`src/rtl/payout_controller_if.sv`:
```
// Request/drive bundle between the vending FSM side and the payout back end.
// PAYOUT_STATS_EN adds the notes_paid statistic to the bundle.
interface payout_controller_if;
    logic        dispense;
    logic [1:0]  retChange;
    logic        note_ack;
    logic        fault_clr;
    logic        vend_motor;
    logic        eject;
    logic        busy;
    logic        fault;
    logic        err_ovf;
`ifdef PAYOUT_STATS_EN
    logic [15:0] notes_paid;

    modport master (output dispense, retChange, note_ack, fault_clr,
                    input  vend_motor, eject, busy, fault, err_ovf, notes_paid);
    modport slave  (input  dispense, retChange, note_ack, fault_clr,
                    output vend_motor, eject, busy, fault, err_ovf, notes_paid);
`else
    modport master (output dispense, retChange, note_ack, fault_clr,
                    input  vend_motor, eject, busy, fault, err_ovf);
    modport slave  (input  dispense, retChange, note_ack, fault_clr,
                    output vend_motor, eject, busy, fault, err_ovf);
`endif
endinterface

```
`src/rtl/payout_controller.sv`:
```
// Vending payout back end: buffers vends/owed change, runs the motor and note ejector.
// PAYOUT_STATS_EN adds a wrapping 16-bit count of acked notes (notes_paid).
module payout_controller #(
    parameter int VEND_CYCLES   = 50,
    parameter int EJECT_TIMEOUT = 200,
    parameter int GAP_CYCLES    = 10,
    parameter int OWE_W         = 4,
    parameter int VEND_W        = 3
) (
    input  logic              clk,
    input  logic              rst,
    payout_controller_if.slave pif
);
    // state | meaning
    // IDLE  | pick next job: vend before change
    // VEND  | motor on for VEND_CYCLES
    // EJECT | ejector on until note_ack or timeout
    // GAP   | all drives low for GAP_CYCLES
    // FAULT | eject timed out; wait for fault_clr
    typedef enum logic [2:0] {IDLE, VEND, EJECT, GAP, FAULT} state_t;

    localparam int T_MAX0 = (VEND_CYCLES > GAP_CYCLES) ? VEND_CYCLES : GAP_CYCLES;
    localparam int T_MAX  = (T_MAX0 > EJECT_TIMEOUT) ? T_MAX0 : EJECT_TIMEOUT;
    localparam int TMR_W  = $clog2(T_MAX + 1);

    localparam logic [VEND_W:0] VEND_MAX = {1'b0, {VEND_W{1'b1}}};
    localparam logic [OWE_W:0]  OWE_MAX  = {1'b0, {OWE_W{1'b1}}};

    state_t             state_q, state_d;
    logic [TMR_W-1:0]   tmr_q, tmr_d;
    logic [VEND_W-1:0]  vend_pend_q, vend_pend_d;
    logic [OWE_W-1:0]   owed_q, owed_d;
    logic               vend_motor_q, vend_motor_d;
    logic               eject_q, eject_d;
    logic               busy_q, busy_d;
    logic               fault_q, fault_d;
    logic               err_ovf_q, err_ovf_d;
    logic               vend_dec, owed_dec;
    logic [VEND_W:0]    vend_sum;
    logic [OWE_W:0]     owed_sum;
`ifdef PAYOUT_STATS_EN
    logic [15:0]        notes_paid_q, notes_paid_d;
`endif

    always_comb begin
        state_d      = state_q;
        tmr_d        = tmr_q;
        vend_motor_d = vend_motor_q;
        eject_d      = eject_q;
        fault_d      = fault_q;
        vend_dec     = 1'b0;
        owed_dec     = 1'b0;

        case (state_q)
            IDLE: begin
                if (vend_pend_q != '0) begin
                    state_d      = VEND;
                    vend_dec     = 1'b1;
                    tmr_d        = TMR_W'(VEND_CYCLES - 1);
                    vend_motor_d = 1'b1;
                end else if (owed_q != '0) begin
                    state_d = EJECT;
                    tmr_d   = TMR_W'(EJECT_TIMEOUT - 1);
                    eject_d = 1'b1;
                end
            end
            VEND: begin
                if (tmr_q == '0) begin
                    state_d      = GAP;
                    tmr_d        = TMR_W'(GAP_CYCLES - 1);
                    vend_motor_d = 1'b0;
                end else begin
                    tmr_d = tmr_q - 1'b1;
                end
            end
            EJECT: begin
                if (pif.note_ack) begin
                    owed_dec = 1'b1;
                    eject_d  = 1'b0;
                    state_d  = GAP;
                    tmr_d    = TMR_W'(GAP_CYCLES - 1);
                end else if (tmr_q == '0) begin
                    // Note is still owed; it is retried once the fault is cleared.
                    eject_d = 1'b0;
                    fault_d = 1'b1;
                    state_d = FAULT;
                end else begin
                    tmr_d = tmr_q - 1'b1;
                end
            end
            GAP: begin
                if (tmr_q == '0) begin
                    state_d = IDLE;
                end else begin
                    tmr_d = tmr_q - 1'b1;
                end
            end
            FAULT: begin
                if (pif.fault_clr) begin
                    fault_d = 1'b0;
                    state_d = IDLE;
                end
            end
            default: begin
                state_d      = IDLE;
                vend_motor_d = 1'b0;
                eject_d      = 1'b0;
                fault_d      = 1'b0;
            end
        endcase

        busy_d = (state_d != IDLE);

        // Intake and service decrement net out in one add; a decrement only
        // happens with a nonzero count, so no underflow is possible.
        vend_sum = {1'b0, vend_pend_q} + (VEND_W+1)'(pif.dispense) - (VEND_W+1)'(vend_dec);
        owed_sum = {1'b0, owed_q} + (OWE_W+1)'(pif.retChange) - (OWE_W+1)'(owed_dec);

        err_ovf_d = err_ovf_q;
        if (vend_sum > VEND_MAX) begin
            vend_pend_d = VEND_MAX[VEND_W-1:0];
            err_ovf_d   = 1'b1;
        end else begin
            vend_pend_d = vend_sum[VEND_W-1:0];
        end
        if (owed_sum > OWE_MAX) begin
            owed_d    = OWE_MAX[OWE_W-1:0];
            err_ovf_d = 1'b1;
        end else begin
            owed_d = owed_sum[OWE_W-1:0];
        end
`ifdef PAYOUT_STATS_EN
        notes_paid_d = notes_paid_q + 16'(owed_dec);
`endif
    end

    always_ff @(posedge clk or posedge rst) begin
        if (rst) begin
            state_q      <= IDLE;
            tmr_q        <= '0;
            vend_pend_q  <= '0;
            owed_q       <= '0;
            vend_motor_q <= 1'b0;
            eject_q      <= 1'b0;
            busy_q       <= 1'b0;
            fault_q      <= 1'b0;
            err_ovf_q    <= 1'b0;
`ifdef PAYOUT_STATS_EN
            notes_paid_q <= '0;
`endif
        end else begin
            state_q      <= state_d;
            tmr_q        <= tmr_d;
            vend_pend_q  <= vend_pend_d;
            owed_q       <= owed_d;
            vend_motor_q <= vend_motor_d;
            eject_q      <= eject_d;
            busy_q       <= busy_d;
            fault_q      <= fault_d;
            err_ovf_q    <= err_ovf_d;
`ifdef PAYOUT_STATS_EN
            notes_paid_q <= notes_paid_d;
`endif
        end
    end

    assign pif.vend_motor = vend_motor_q;
    assign pif.eject      = eject_q;
    assign pif.busy       = busy_q;
    assign pif.fault      = fault_q;
    assign pif.err_ovf    = err_ovf_q;
`ifdef PAYOUT_STATS_EN
    assign pif.notes_paid = notes_paid_q;
`endif

endmodule
```
`src/flat_wrapper.sv`:
```
// flat-port wrapper written by rule: the top's interface ports become plain ports
module payout_controller_flat 
#(
    parameter int VEND_CYCLES   = 50,
    parameter int EJECT_TIMEOUT = 200,
    parameter int GAP_CYCLES    = 10,
    parameter int OWE_W         = 4,
    parameter int VEND_W        = 3
)
  (clk, rst, pif_dispense, pif_retChange, pif_note_ack, pif_fault_clr, pif_vend_motor, pif_eject, pif_busy, pif_fault, pif_err_ovf);
  payout_controller_if pif_i ();
  input  logic clk;
  input  logic rst;
  input wire logic [$bits(pif_i.dispense)-1:0] pif_dispense;
  input wire logic [$bits(pif_i.retChange)-1:0] pif_retChange;
  input wire logic [$bits(pif_i.note_ack)-1:0] pif_note_ack;
  input wire logic [$bits(pif_i.fault_clr)-1:0] pif_fault_clr;
  output wire logic [$bits(pif_i.vend_motor)-1:0] pif_vend_motor;
  output wire logic [$bits(pif_i.eject)-1:0] pif_eject;
  output wire logic [$bits(pif_i.busy)-1:0] pif_busy;
  output wire logic [$bits(pif_i.fault)-1:0] pif_fault;
  output wire logic [$bits(pif_i.err_ovf)-1:0] pif_err_ovf;
  assign pif_i.dispense = pif_dispense;
  assign pif_i.retChange = pif_retChange;
  assign pif_i.note_ack = pif_note_ack;
  assign pif_i.fault_clr = pif_fault_clr;
  assign pif_vend_motor = pif_i.vend_motor;
  assign pif_eject = pif_i.eject;
  assign pif_busy = pif_i.busy;
  assign pif_fault = pif_i.fault;
  assign pif_err_ovf = pif_i.err_ovf;
  payout_controller #(.VEND_CYCLES(VEND_CYCLES), .EJECT_TIMEOUT(EJECT_TIMEOUT), .GAP_CYCLES(GAP_CYCLES), .OWE_W(OWE_W), .VEND_W(VEND_W)) u_core (.clk(clk), .rst(rst), .pif(pif_i));
endmodule
```
`config.mk`:
```
export PLATFORM = asap7
export DESIGN_NAME = payout_controller_flat
export DESIGN_NICKNAME = d
export VERILOG_FILES = /design/src/rtl/payout_controller_if.sv /design/src/rtl/payout_controller.sv /design/src/flat_wrapper.sv
export SDC_FILE = /design/constraint.sdc
export NUM_CORES = 1
export LEC_CHECK = 0
export BUFFER_PORTS_ARGS = -buffer_cell BUFx4_ASAP7_75t_R
export CORE_ASPECT_RATIO = 1.4
export CORE_UTILIZATION = 50
export CORNER = BC
export CTS_CLUSTER_SIZE = 10
export DETAILED_ROUTE_END_ITERATION = 10
export MAX_ROUTING_LAYER = M5
export PLACE_DENSITY = 0.72
export SLEW_MARGIN = 20
export SYNTH_ARGS = -nofsm -noshare
export SYNTH_HDL_FRONTEND = slang
export SYNTH_SLANG_ARGS = --single-unit
```
`constraint.sdc`:
```
# times in ps, capacitances in fF
create_clock -name clk -period 280 [get_ports clk]
set_input_delay 28 -clock clk [delete_from_list [all_inputs] [get_ports clk]]
set_output_delay 28 -clock clk [all_outputs]
set_load 2 [all_outputs]
```
==> flow_summary.toml <==
[worst_setup_path]
crit_type = "flop to flop"
required_ps = 303
critPathLaunchType = "flop"
crit_fanout = 5
endpoint_kind = "flop"
arrival_ps = 281
reg2regPathDepth = 10

[power]
switching_share_pct = 40.8
seqPwrFrac_pct = 36.6
ir_drop_mv = 9.21
p_sw_w = 0.000315
p_int_w = 0.000457
power_density_nw_per_um2 = 28500
p_comb_share_pct = 56.2
clockPowerShare_pct = 7.2
p_leak_nw = 14.2

[global_routing]
grt_max_degree = 24
grt_overflow = 0
grt_pass1_wl_um = 691
grt_pass1_vias = 1568
grt_usage_pct = 9.19

[clock_tree]
cts_max_level = 1
cts-root-buf = "BUFx2"
clk_path_buf_depth = 2
numCtsBuffers = 3
cts.hold.buffers_added = 0
cts.sinks = 23
clkLatencyLatePin_ps = 36
postCtsSetupBuffers = 0
cts-resized-gates = 0
clk_pin_slew_ps = 27
cts_tree = "built"

[drt]
drc = 0
ant_nets = 0
drt_iter0_drc = 49
wirelength_um = 411
first_pass_iters = 4
routedWlPerCell_um = 1.55
avgViaCountPerCell = 6.20
vias = 1642

[sta]
max_freq_ghz = 3.87
post-route-period-util_pct = 92.2
slew_headroom_pct = 57.2
skew_ps = 3.04
finalCriticalPeriod_ps = 258
rsz0062_at_grt = "false"
drv_slew = 0
setup_violations = 0
hold_violations = 0
finalSetupTns_ps = 0
holdWs_ps = 12.5
worst_pin_slew_ps = 137

[logic_synthesis]
yosys_most_used_dff = "DFFASRHQNx1"
syn_area_um2 = 23.4
yosysWarnings = 1
synth_cell_types = 36
post-synth-top-area-cell = "DFFASRHQNx1"
synth_cells = 173
synth_top_area_share_pct = 37.3
synth-seq-cells = 23
synthArstFlopShare_pct = 100
syn_area_per_cell_um2 = 0.135
yosysSeqAreaShare_pct = 37.3
ys_top_cells_by_area = "DFFASRHQNx1 37%, AO21x1 6.0%, INVx1 4.7%"

[cells_and_area]
seq_area_um2 = 8.72
layout_common_cells = "25 x INVx1, 23 x DFFASRHQNx1, 23 x TIEHIx1"
syn2layout_area_growth_pct = 15.6
diodes = 0
nets = 216
fillerInstances = 250
multiInputGateArea_um2 = 12.8
layout_commonest_cell = "INVx1"
drive_gt1_share_pct = 26.6

[floorplan]
rows = 29
start_util_pct = 52.2
die_x_um = 7.78
die_h_um = 10.1
io_pins = 12
coreArea_um2 = 44.8
dieArea_um2 = 78.5

[placed_design]
port_buffers = 11
hpwl_um = 329
place.gp.congestion = 0.536

[job]
cap_violations = 0

[hold_path]
whs_path_depth = 3
worstHoldPathType = "input pin to flop"

[run_status]
outcome = "complete, no violations"
through the flow:
step           cell area, µm²  util [%]  std cells  total power [W]  setup slack, ps
2_1_floorplan            24.3         -        195         0.000681             22.8
3_3_place_gp             26.7      59.7        261         0.000710             32.1
3_5_place_dp             26.7      59.7        261         0.000720             24.6
4_1_cts                  27.0      60.3        265         0.000774             20.3
5_1_grt                  27.0      60.3        265         0.000804             10.7
6_report                 27.0      60.3        265         0.000771             21.7
per-layer routing:
metal | wire length (µm) | global-route usage [%] | up-vias | share of wire (%)
M3 | 234 | 15.9 | 76 | 57
M7 | 0 | - | - | 0
M6 | 0 | - | 0 | 0
M5 | 12 | 2.35 | 0 | 2.9
M1 | - | - | 646 | -
M4 | 21 | 1.30 | 12 | 5.1
M2 | 142 | 14.5 | 908 | 35
power groups by stage:
stage / sequential, W / combinational, W / clock [W]
5_1_grt: 0.000289 / 0.000453 / 0.0000618
2_1_floorplan: 0.000257 / 0.000424 / 0
3_5_place_dp: 0.000286 / 0.000433 / 0
4_1_cts: 0.000282 / 0.000434 / 0.0000576
3_3_place_gp: 0.000284 / 0.000425 / 0
6_report: 0.000282 / 0.000433 / 0.0000559
Yosys cell counts (2+ instances only):
cell type     n
NOR2x1        6
BUFx6f        3
INVx1        25
AOI21x1       5
XOR2x2        2
AND2x2        9
AND5x2        2
OA211x2       4
AO21x1       16
NAND3x1       2
AO22x1        2
AND5x1        2
BUFx3         2
OA21x2        5
NAND2x1       7
AO221x1       4
AND4x1        7
OAI21x1       7
XNOR2x2       3
DFFASRHQNx1  23
OR2x2         6
AND3x1       10
OR3x1         8
worst max-delay path: stages, from the launching register on:
cell and delay [ps]:
DFFASRHQNx1 46, INVx1 11, AND4x1 32, XNOR2x2 30, NAND2x1 11, FAx1 25, INVx1 15, AND5x1 31
AO21x1 20, NOR2x1 13, AOI21x1 10
cells by family (layout without fill, tap and decap cells):
group	count (synthesis)	in the layout	share of synthesized area, %
AND/OR/NAND/NOR	64	64	27.7
other	1	23	0.187
AO/OA/AOI/OAI	47	47	22.6
flip-flops	23	23	37.3
XOR/XNOR	5	5	3.43
adder cells (fa/ha/maj)	1	1	0.873
buffers and inverters	32	44	7.86
path summary, 6_finish.rpt:
kind,start,end,slack [ps]
min in group asynchronous,rst,u_core.owed_q[2],27
worst min register to register,u_core.pif.fault,u_core.pif.fault,40
worst max register to register,u_core.state_q[1],u_core.owed_q[3],22
worst max-delay path,u_core.state_q[1],u_core.owed_q[3],22
max in group asynchronous,rst,u_core.pif.busy,230
worst min-delay path,pif_fault_clr,u_core.state_q[2],12
area by class of cell:
| cell class | count | area share (%) |
|---|---|---|
| flip-flops and latches | 23 | 32.3 |
| multi-input cells | 117 | 47.3 |
| inverters | 26 | 4.26 |
| tie cells | 23 | 3.72 |
| well taps | 58 | 6.26 |
| repair buffers | 14 | 5.12 |
| clock buffers | 4 | 1.08 |
sequential cells by signal, indices dropped and copies added (netlist names):
register / flops
u_core.tmr_q: 8
u_core.owed_q: 4
u_core.state_q: 3
u_core.vend_pend_q: 3
u_core.pif.busy: 1
u_core.pif.eject: 1
u_core.pif.err_ovf: 1
u_core.pif.fault: 1
u_core.pif.vend_motor: 1
No activity file was read; power rests on OpenSTA's default activity.
